===== config.mk =====
export PLATFORM = ihp-sg13g2
export DESIGN_NAME = riscv_mem_arbiter
export DESIGN_NICKNAME = d
export VERILOG_FILES = /design/src/rtl/riscv_pkg.sv /design/src/rtl/riscv_mem_arbiter.sv
export SDC_FILE = /design/constraint.sdc
export NUM_CORES = 1
export LEC_CHECK = 0
export BUFFER_PORTS_ARGS = -buffer_cell sg13g2_buf_2
export CAP_MARGIN = 20
export CORE_MARGIN = 25
export CORE_UTILIZATION = 45
export CTS_CLUSTER_SIZE = 8
export DETAILED_ROUTE_END_ITERATION = 8
export PLACE_DENSITY = 0.77
export SLEW_MARGIN = 20
export SYNTH_ARGS = -nofsm -noshare
export SYNTH_HDL_FRONTEND = slang
export SYNTH_SLANG_ARGS = --single-unit
export TNS_END_PERCENT = 30

===== constraint.sdc =====
create_clock -name clk -period 1.61 [get_ports clk]
set_input_delay 0.322 -clock clk [delete_from_list [all_inputs] [get_ports clk]]
set_output_delay 0.322 -clock clk [all_outputs]
set_load 0.1 [all_outputs]

===== src/rtl/riscv_pkg.sv =====
// Shared definitions for the core and its memory arbiter.
package riscv_pkg;

    // Arbiter FSM states
    typedef enum logic [1:0] {
        IDLE  = 2'd0,
        ISSUE = 2'd1,
        WAIT  = 2'd2,
        DONE  = 2'd3
    } arb_state_t;

    // Opcodes of the instruction subset the core implements
    localparam logic [6:0] OP_LW  = 7'b0000011;
    localparam logic [6:0] OP_SW  = 7'b0100011;
    localparam logic [6:0] OP_ALU = 7'b0110011;
    localparam logic [6:0] OP_BEQ = 7'b1100011;

    // addi x0, x0, 0
    localparam logic [31:0] NOP = 32'h0000_0013;

endpackage


===== src/rtl/riscv_mem_arbiter.sv =====
// Serialises instruction-fetch and data accesses onto one single-ported
// memory. Data has priority; a saturating counter lets a pending fetch win
// after STARVE_MAX consecutive data grants.
module riscv_mem_arbiter
    import riscv_pkg::*;
#(
    parameter int ADDR_W     = 32,
    parameter int DATA_W     = 32,
    parameter int STARVE_MAX = 4
) (
    input  logic              clk,
    input  logic              rst_n,
    input  logic              if_req,
    input  logic [ADDR_W-1:0] if_addr,
    output logic              if_ready,
    output logic [DATA_W-1:0] if_rdata,
    input  logic              d_req,
    input  logic              d_we,
    input  logic [ADDR_W-1:0] d_addr,
    input  logic [DATA_W-1:0] d_wdata,
    output logic              d_ready,
    output logic [DATA_W-1:0] d_rdata,
    output logic              mem_en,
    output logic              mem_we,
    output logic [ADDR_W-1:0] mem_addr,
    output logic [DATA_W-1:0] mem_wdata,
    input  logic              mem_valid,
    input  logic [DATA_W-1:0] mem_rdata,
    output logic              busy,
    output logic              err
);

    localparam logic [3:0] STARVE_LIM = 4'(STARVE_MAX);

    arb_state_t state, state_nxt;
    logic       gnt_d;
    logic [3:0] starve_cnt;
    logic       fetch_wins;
    logic       grant;
    logic       mem_en_nxt, if_ready_nxt, d_ready_nxt, busy_nxt;

    // Fetch wins when it is alone or when data has starved it long enough
    assign fetch_wins = if_req && (!d_req || starve_cnt == STARVE_LIM);
    assign grant      = (state == IDLE) && (if_req || d_req);

    // State register
    always_ff @(posedge clk or negedge rst_n) begin
        if (!rst_n) state <= IDLE;
        else        state <= state_nxt;
    end

    // Next-state logic
    always_comb begin
        state_nxt = state;
        case (state)
            IDLE:    if (if_req || d_req) state_nxt = ISSUE;
            ISSUE:   state_nxt = WAIT;
            WAIT:    if (mem_valid) state_nxt = DONE;
            DONE:    state_nxt = IDLE;
            default: state_nxt = IDLE;
        endcase
    end

    // Output decode from the next state, so every strobe leaves a flop
    always_comb begin
        mem_en_nxt   = (state_nxt == ISSUE);
        if_ready_nxt = (state_nxt == DONE) && !gnt_d;
        d_ready_nxt  = (state_nxt == DONE) &&  gnt_d;
        busy_nxt     = (state_nxt != IDLE);
    end

    // Registered strobes
    always_ff @(posedge clk or negedge rst_n) begin
        if (!rst_n) begin
            mem_en   <= 1'b0;
            if_ready <= 1'b0;
            d_ready  <= 1'b0;
            busy     <= 1'b0;
        end else begin
            mem_en   <= mem_en_nxt;
            if_ready <= if_ready_nxt;
            d_ready  <= d_ready_nxt;
            busy     <= busy_nxt;
        end
    end

    // Grant: latch winner and payload straight into the memory-side
    // registers; they hold until the next grant, mem_we doubles as the
    // latched store flag for the completion path
    always_ff @(posedge clk or negedge rst_n) begin
        if (!rst_n) begin
            gnt_d      <= 1'b0;
            starve_cnt <= 4'd0;
            mem_we     <= 1'b0;
            mem_addr   <= '0;
            mem_wdata  <= '0;
        end else if (grant) begin
            gnt_d <= !fetch_wins;
            if (fetch_wins) begin
                starve_cnt <= 4'd0;
                mem_we     <= 1'b0;
                mem_addr   <= {2'b00, if_addr[ADDR_W-1:2]};
            end else begin
                if (if_req && starve_cnt != 4'hF) starve_cnt <= starve_cnt + 4'd1;
                mem_we    <= d_we;
                mem_addr  <= {2'b00, d_addr[ADDR_W-1:2]};
                mem_wdata <= d_wdata;
            end
        end
    end

    // Response capture; stores leave d_rdata untouched
    always_ff @(posedge clk or negedge rst_n) begin
        if (!rst_n) begin
            if_rdata <= '0;
            d_rdata  <= '0;
        end else if (state == WAIT && mem_valid) begin
            if (!gnt_d)       if_rdata <= mem_rdata;
            else if (!mem_we) d_rdata  <= mem_rdata;
        end
    end

    // Sticky error on a response nobody asked for
    always_ff @(posedge clk or negedge rst_n) begin
        if (!rst_n)                          err <= 1'b0;
        else if (mem_valid && state != WAIT) err <= 1'b1;
    end

endmodule

==> results.yml, run 1 <==
synth:
  yosysSeqAreaShare: 0.6253
  synth_warnings: 1
  yosysMostFrequentCell: "dfrbpq_1"
  syn_inst: 448
  ys.flop_type: "dfrbpq_1"
  synth-seq-cells: 139
  synthTopCellsByCount: "139 x dfrbpq_1, 98 x mux2_1, 63 x o21ai_1, 33 x a22oi_1, 31 x and3_1"
  synth_area_um2: 10890
  avgSynthCellArea_um2: 24.31
  synth_top_area_cell: "dfrbpq_1"
  yosys.cell_types.count: 29
  synthTopCellsByArea: "dfrbpq_1 63%, mux2_1 16%, o21ai_1 5.2%"
  yosysTopAreaCellShare: 0.6253
layout:
  drive_gt1_frac: 0.4034
  final_core_util: 0.6375
  finalNetCount: 938
  n_antenna_cell: 0
  area_growth_pct: 37.20
floorplanning:
  die-area_um2: 42260
  rows: 40
  tap_cells: 0
  start_util: 0.4646
  ioPinCount: 268
  die_w_um: 205.6
  die_y_um: 205.6
  coreArea_um2: 23440
timing:
  post-route-period-util: 0.8136
  setup-violations-final: 0
  fmax_mhz: 763.4
  fin_crit_ns: 1.310
  drv_slew: 0
  maxSlewHeadroom: 0.8799
  hold_viol_final: 0
  hold_ws_ns: 0.1354
  fin_tns_setup_ns: 0
  rsz0062_at_grt: "no"
  final.setup.worst_slack_ns: 0.3000
  finClkSkew_ns: 0.009384
  drv_fanout: 1
  tightest_slew_ns: 0.3011
routing:
  wl_um: 28390
  initialDrtViolationCount: 268
  drtAntennaViolNets: 0
  vias: 4800
  wl_per_cell_um: 34.92
  drt-pass1-iter-count: 4
  viasPerCell: 5.904
  drc: 0
global_route:
  antenna_found_initial: 0
  grt_pass1_vias: 5258
  grt_max_degree: 17
  grt_first_pass_wirelength_um: 41570
  overflow: 0
  grt_use_total: 0.08872
critical_path:
  cp-end-kind: "flop"
  critPathRequiredTime_ns: 1.85
  cp_max_fo: 6
  path_class: "reg2reg"
  worstPathArrival_ns: 1.55
  cp-start-kind: "flop"
power:
  sw_frac_of_total: 0.4228
  p_int_mw: 12.17
  p_leak_nw: 663.1
  p_sw_mw: 8.919
  powerDensity_nw_per_um2: 1412
  p_clk_frac: 0.198
  combPwrFrac: 0.440
  power_mw: 21.09
  vdd.ir_drop.worst_mv: 11.06
  p_seq_frac: 0.362
worst_hold_path:
  worst_hold_path_type: "in2reg"
place:
  globalplace.congestion: 0.6073
  io_buffers: 261
  post-place-ws_ns: 0.1834
  post-dp-hpwl_um: 22820
cts:
  htree_levels: 5
  clock_sinks: 139
  root_buffer: "buf_8"
  ctsResizeCount: 0
  ctsHoldBuffers: 0
  clkLatencyLatePin_ns: 0.37
  clockBufferDepth: 3
  cts_setup_buffers: 0
  numCtsBuffers: 49
  cts_tree: "built"
  clkTransAtPathRegs_ns: 0.03
outcome:
  violations: "max-fanout violations"
  status: "finished, violations left"
job:
  maxCapViolCount: 0
-- through the flow --
| step | area, µm² | cells |
|---|---|---|
| after detailed placement | 13380 | 753 |
| after global placement | 13380 | 753 |
| after floorplan | 10900 | 449 |
| after global routing | 14940 | 813 |
| final | 14940 | 813 |
| after CTS | 14940 | 813 |
-- area by class of cell --
class / count / area, µm²
fillers: 1116 / 8499
flip-flops and latches: 139 / 6809
repair buffers: 347 / 3083
multi-input cells: 260 / 3446
inverters: 5 / 27.22
clock buffers: 49 / 1504
clock inverters: 11 / 59.88
tie cells: 2 / 14.52
-- flip-flops by register name, indices dropped and copies added (netlist names) --
register    cells
state           2
mem_wdata      32
d_ready         1
d_rdata        32
if_ready        1
busy            1
mem_addr       30
gnt_d           1
mem_we          1
if_rdata       32
mem_en          1
starve_cnt      4
err             1
-- layer usage --
metal | vias up | routed length (µm) | global-route usage | share of wire
Metal3 | 103 | 13210 | 0.1478 | 0.47
Metal4 | 0 | 522 | 0 | 0.018
Metal1 | 2454 | - | - | -
Metal5 | - | 0 | 0 | 0
Metal2 | 2243 | 14660 | 0.2138 | 0.52
-- placed cells by master (no fill, tap or decap), types with 2 or more instances in the layout --
master	count
a21o_1	2
a21oi_1	2
a21oi_2	2
a22oi_1	33
and2_1	3
and3_1	31
buf_1	74
buf_16	16
buf_2	267
buf_4	2
buf_8	37
dfrbpq_1	139
inv_1	16
mux2_1	98
nand2_1	7
nand2b_1	3
nand3_1	3
nor2_1	3
nor2b_2	2
o21ai_1	63
tielo	2
-- path summary, 6_finish.rpt --
path                               startpoint                        to  slack (ns)  cells after the start
max                        state[1]$_DFF_PN0_   d_rdata[30]$_DFFE_PN0P_        0.30                      6
min                                d_addr[19]  mem_addr[17]$_DFFE_PN0P_        0.14                      3
max reg2reg                state[1]$_DFF_PN0_   d_rdata[30]$_DFFE_PN0P_        0.30                      6
min reg2reg                   err$_DFFE_PN0P_           err$_DFFE_PN0P_        0.29                      1
max in group asynchronous               rst_n  if_rdata[24]$_DFFE_PN0P_        0.86                      3
min in group asynchronous               rst_n   d_rdata[25]$_DFFE_PN0P_        0.23                      1
-- power by group through the flow --
stage	sequential [mW]	clock, mW	combinational, mW
floorplan	12.9	0	2.04
global placement	7.58	0	9.19
detailed placement	7.65	0	9.28
CTS	7.65	4.22	9.32
global route	7.78	4.39	9.62
finish	7.64	4.18	9.27
-- cells by family after synthesis --
group | Yosys count | synth area share
AOI/OAI and AO/OA | 103 | 0.09335
xor gates and xnor gates | 1 | 0.001333
buffers and inverters | 48 | 0.05781
DFF | 139 | 0.6253
muxes | 98 | 0.1633
other | 1 | 0.0006664
and+or+nand+nor | 58 | 0.05831
-- worst max-delay path: stages, from the launching register on --
cell and delay [ns]:
dfrbpq_1 0.22, nor2b_2 0.14, and3_1 0.14, nor2b_1 0.13, buf_2 0.15, buf_1 0.19
mux2_1 0.22
Note: power is estimated with default switching activity, not from simulation.
==> run 2: changes to the inputs <==
==> constraint.sdc (replaced) <==
create_clock -name clk -period 1.24 [get_ports clk]
set_input_delay 0.248 -clock clk [delete_from_list [all_inputs] [get_ports clk]]
set_output_delay 0.248 -clock clk [all_outputs]
set_load 0.1 [all_outputs]
==> results.yml, run 2 (same netlist as run 1, synthesis figures left out) <==
outcome:
  status: "finished, violations left"
  violations: "max-fanout violations"
layout:
  area_growth_pct: 39.21
  final_common_cell: "buf_2"
  final_cell_mix: "276 x buf_2, 139 x dfrbpq_1, 98 x mux2_1"
  reg_top3: "d_rdata x32, if_rdata x32, mem_wdata x32"
  fillers: 1068
  fin_cells: 811
  drive_gt1_frac: 0.4340
  n_antenna_cell: 0
  finalNetCount: 936
  final_core_util: 0.6468
place:
  io_buffers: 261
  globalplace.congestion: 0.6094
  post-dp-hpwl_um: 23150
  placedCellCount: 751
routing:
  metal3_length_um: 13080
  wl_metal2_um: 15130
  wl_per_cell_um: 35.44
  drc: 0
  wl_um: 28740
  drtAntennaViolNets: 0
  viasPerCell: 6.079
  metal4_length_um: 504
  vias: 4930
  drt-pass1-iter-count: 4
  initialDrtViolationCount: 307
critical_path:
  critPathMostFrequentCell: "buf_8"
  crit_family: "simple AND/OR/NAND/NOR gates"
  reg2reg_depth: 7
  critPathSlowestCell: "dfrbpq_1"
  cp-start-kind: "flop"
  critPathMaxStageDelay_ns: 0.21
  path_class: "reg2reg"
  path_cells: "nor2b_2 > and3_1 > nor2b_1 > buf_8 > buf_8 > buf_8 > mux2_1"
  cp_max_fo: 8
  reg2reg_slack_ns: 0.05
  startpoint: "state[1]$_DFF_PN0_"
  worstPathArrival_ns: 1.43
  cp-end-kind: "flop"
  r2r-start: "state[1]$_DFF_PN0_"
  critical_path_buf_inv_count: 3
  critPathRequiredTime_ns: 1.49
  r2r-end: "d_rdata[28]$_DFFE_PN0P_"
power:
  powerDensity_nw_per_um2: 1821
  vdd.ir_drop.worst_mv: 14.41
  p_leak_nw: 664.0
cts:
  numCtsBuffers: 49
  clockBufferDepth: 3
  cts_tree: "built"
  htree_levels: 5
  clock_sinks: 139
  cts_setup_buffers: 0
  ctsHoldBuffers: 0
  clkLatencyLatePin_ns: 0.37
  root_buffer: "buf_8"
  clkTransAtPathRegs_ns: 0.03
global_route:
  grt_max_degree: 17
  grt_first_pass_wirelength_um: 41370
  overflow: 0
  grt_use_total: 0.08863
  antenna_found_initial: 0
  grt_pass1_vias: 5179
timing:
  post-route-period-util: 0.9569
  tightest_slew_ns: 0.2416
  hold_ws_ns: 0.06377
  rsz0062_at_grt: "no"
  hold_viol_final: 0
  setup-violations-final: 0
  fin_tns_setup_ns: 0
  drv_fanout: 1
  fmax_mhz: 842.8
  fin_crit_ns: 1.187
  maxSlewHeadroom: 0.9037
  finClkSkew_ns: 0.008478
  drv_slew: 0
floorplanning:
  die_y_um: 205.6
  start_util: 0.4646
  die_w_um: 205.6
  rows: 40
  coreArea_um2: 23440
  ioPinCount: 268
  die-area_um2: 42260
  tap_cells: 0
worst_hold_path:
  worst_hold_path_type: "in2reg"
  worstHoldStart: "d_addr[17]"
  min_delay_path_depth: 3
  hold_end: "mem_addr[15]$_DFFE_PN0P_"
job:
  maxCapViolCount: 0
-- run 2: cell types whose count changed in the layout (fill, tap and decap cells not counted), sizes merged --
cell | before | now
buf | 396 | 394
-- run 2: worst max path at each step --
stage / to / depth (start not counted)
6_report: d_rdata[28]$_DFFE_PN0P_ / 7
4_1_cts: d_rdata[6]$_DFFE_PN0P_ / 6
5_1_grt: d_rdata[28]$_DFFE_PN0P_ / 7
3_3_place_gp: mem_addr[22]$_DFFE_PN0P_ / 7
3_5_place_dp: mem_addr[24]$_DFFE_PN0P_ / 7
2_1_floorplan: mem_wdata[10]$_DFFE_PN0P_ / 8
-- run 2: repair_timing --
item | in CTS | in global routing
gates resized for setup | 0 | 1
setup endpoints to repair | 0 | 4
endpoints found under the hold margin | 0 | 0
-- run 2: area by class of cell --
class / count / area [µm²] / share of cell area
Timing Repair Buffer: 345 / 3302 / 0.2178
Tie cell: 2 / 14.52 / 0.0009573
Multi-Input combinational cell: 260 / 3446 / 0.2272
Sequential cell: 139 / 6809 / 0.4491
Clock buffer: 49 / 1504 / 0.09920
Clock inverter: 11 / 59.88 / 0.003949
Inverter: 5 / 27.22 / 0.001795
-- run 2: power breakdown --
group / internal, mW / switching (mW)
clock network: 3.84 / 1.60
registers: 9.10 / 0.812
logic: 3.03 / 9.22
total: 16.0 / 11.6
-- run 2: metrics by stage --
stage	setup WS (ns)	power, mW	area [µm²]
global route	0.006725	28.48	15160
detailed placement	0.02877	22.19	13590
CTS	0.03650	27.71	15160
global placement	0.05637	21.96	13590
finish	0.05344	27.61	15160
floorplan	0.1699	19.40	10900
-- run 2: layer usage --
layer   part of all wire  vias up  global-route usage
Metal2              0.53     2357              0.2203
Metal5           0.00077        -                   0
Metal1                 -     2457                   -
Metal3              0.46      111              0.1424
Metal4             0.018        5                   0
-- run 2: worst register-to-register path: cells and delay by family (launching register included) --
kind,cells,stage delay (ns)
muxes,1,0.15
and+or+nand+nor,3,0.42
DFF,1,0.21
buffers and inverters,3,0.30
==> run 3: changes to the inputs <==
--- a/config.mk
+++ b/config.mk
@@ -9,6 +9,7 @@
 export CAP_MARGIN = 20
 export CORE_MARGIN = 25
 export CORE_UTILIZATION = 45
+export CTS_CLUSTER_DIAMETER = 150
 export CTS_CLUSTER_SIZE = 8
 export DETAILED_ROUTE_END_ITERATION = 8
 export PLACE_DENSITY = 0.77
==> constraint.sdc (replaced) <==
create_clock -name clk -period 1.2 [get_ports clk]
set_input_delay 0.24 -clock clk [delete_from_list [all_inputs] [get_ports clk]]
set_output_delay 0.24 -clock clk [all_outputs]
set_load 0.1 [all_outputs]
==> results.yml, run 3 (same netlist as run 1, synthesis figures left out) <==
routing:
  wl_per_cell_um: 35.51
  drt-pass1-iter-count: 4
  initialDrtViolationCount: 369
  drc: 0
  viasPerCell: 5.998
  wl_um: 29150
  drtAntennaViolNets: 0
  vias: 4924
job:
  maxCapViolCount: 0
cts:
  clkTransAtPathRegs_ns: 0.02
  clockBufferDepth: 3
  root_buffer: "buf_8"
  cts_tree: "built"
  clkLatencyLatePin_ns: 0.37
  numCtsBuffers: 49
  ctsHoldBuffers: 0
  htree_levels: 5
  clock_sinks: 139
place:
  globalplace.congestion: 0.6110
  post-dp-hpwl_um: 23300
  io_buffers: 261
  placedCellCount: 761
critical_path:
  path_cells: "nor2b_2 > and3_1 > nor2b_2 > buf_8 > buf_2 > mux2_1"
  cp_max_fo: 8
  cp-start-kind: "flop"
  worstPathArrival_ns: 1.39
  cp-end-kind: "flop"
  critPathRequiredTime_ns: 1.44
  critPathSlowestCell: "dfrbpq_1"
  path_class: "reg2reg"
  r2r-start: "state[1]$_DFF_PN0_"
  critPathMostFrequentCell: "nor2b_2"
  reg2reg_depth: 6
  critPathMaxStageDelay_ns: 0.21
  critical_path_buf_inv_count: 2
  r2r-end: "d_rdata[11]$_DFFE_PN0P_"
  reg2reg_slack_ns: 0.05
  crit_family: "simple AND/OR/NAND/NOR gates"
floorplanning:
  rows: 40
  coreArea_um2: 23440
  die_w_um: 205.6
  start_util: 0.4646
  ioPinCount: 268
  die_y_um: 205.6
  tap_cells: 0
  die-area_um2: 42260
layout:
  final_cell_mix: "285 x buf_2, 139 x dfrbpq_1, 98 x mux2_1"
  final_core_util: 0.6537
  n_antenna_cell: 0
  multi_input_area_um2: 3449
  fin_cells: 821
  fillers: 1052
  final_common_cell: "buf_2"
  drive_gt1_frac: 0.4421
  area.sequential_um2: 6809
  area_growth_pct: 40.70
  reg_top3: "d_rdata x32, if_rdata x32, mem_wdata x32"
  finalNetCount: 946
timing:
  fmax_mhz: 872.6
  finClkSkew_ns: 0.008320
  drv_slew: 0
  hold_viol_final: 0
  tightest_slew_ns: 0.2384
  rsz0062_at_grt: "yes"
  fin_crit_ns: 1.146
  hold_ws_ns: 0.05619
  post-route-period-util: 0.9550
  maxSlewHeadroom: 0.9049
  drv_fanout: 1
  setup-violations-final: 0
power:
  powerDensity_nw_per_um2: 1872
  vdd.ir_drop.worst_mv: 25.87
  p_leak_nw: 659.7
  power_mw: 28.68
worst_hold_path:
  hold_end: "d_ready$_DFF_PN0_"
  worstHoldStart: "mem_valid"
  worst_hold_path_type: "in2reg"
  min_delay_path_depth: 2
global_route:
  antenna_found_initial: 0
  grt_max_degree: 17
  grt_pass1_vias: 5369
  grt_first_pass_wirelength_um: 42740
  overflow: 0
  grt_use_total: 0.09111
outcome:
  violations: "max-fanout violations"
  status: "finished, violations left"
-- run 3: cell types whose count changed in the layout (fill, tap and decap cells not counted), sizes merged --
cell	change
buf	+10
-- run 3: metrics by stage --
step | area [µm²] | worst slack [ns] | setup TNS [ns]
floorplan | 10900 | 0.1299 | 0
global placement | 13740 | 0.03513 | 0
detailed placement | 13750 | 0.0004230 | 0
CTS | 15320 | 0.03534 | 0
global route | 15320 | -0.01795 | -0.09938
finish | 15320 | 0.05404 | 0
-- run 3: layout make-up --
class                           count  share of cell area
Tie cell                            2           0.0009472
Sequential cell                   139              0.4444
Multi-Input combinational cell    260              0.2251
Clock inverter                     11            0.003907
Timing Repair Buffer              355              0.2258
Clock buffer                       49             0.09815
Inverter                            5            0.001776
-- run 3: how the worst max path moves through the flow --
stage	startpoint	endpoint	cells past startpoint
floorplan	starve_cnt[2]$_DFFE_PN0P_	mem_wdata[10]$_DFFE_PN0P_	8
global placement	state[1]$_DFF_PN0_	d_rdata[17]$_DFFE_PN0P_	6
detailed placement	d_req	mem_addr[25]$_DFFE_PN0P_	8
CTS	state[1]$_DFF_PN0_	d_rdata[12]$_DFFE_PN0P_	6
global route	state[1]$_DFF_PN0_	d_rdata[12]$_DFFE_PN0P_	6
finish	state[1]$_DFF_PN0_	d_rdata[11]$_DFFE_PN0P_	6
-- run 3: per-layer routing --
layer	GRT usage	vias to the layer above	routed length [µm]
Metal2	0.2223	2341	15090
Metal3	0.1485	116	13350
Metal5	0	-	0
Metal1	-	2467	-
Metal4	0.001565	0	716
-- run 3: repair_timing --
action                                 CTS  global route
setup buffers                            0             0
gates resized for setup                  0             4
setup endpoints to repair                0            26
endpoints found under the hold margin    0             0
-- run 3: where the power goes --
group,switching (mW),internal [mW]
clock network,1.68,3.97
registers,0.840,9.40
logic,9.55,3.23
-- run 3: worst reg2reg max path: stages (launching register included) --
cell,delay (ns)
dfrbpq_1,0.21
nor2b_2,0.14
and3_1,0.14
nor2b_2,0.11
buf_8,0.10
buf_2,0.14
mux2_1,0.19
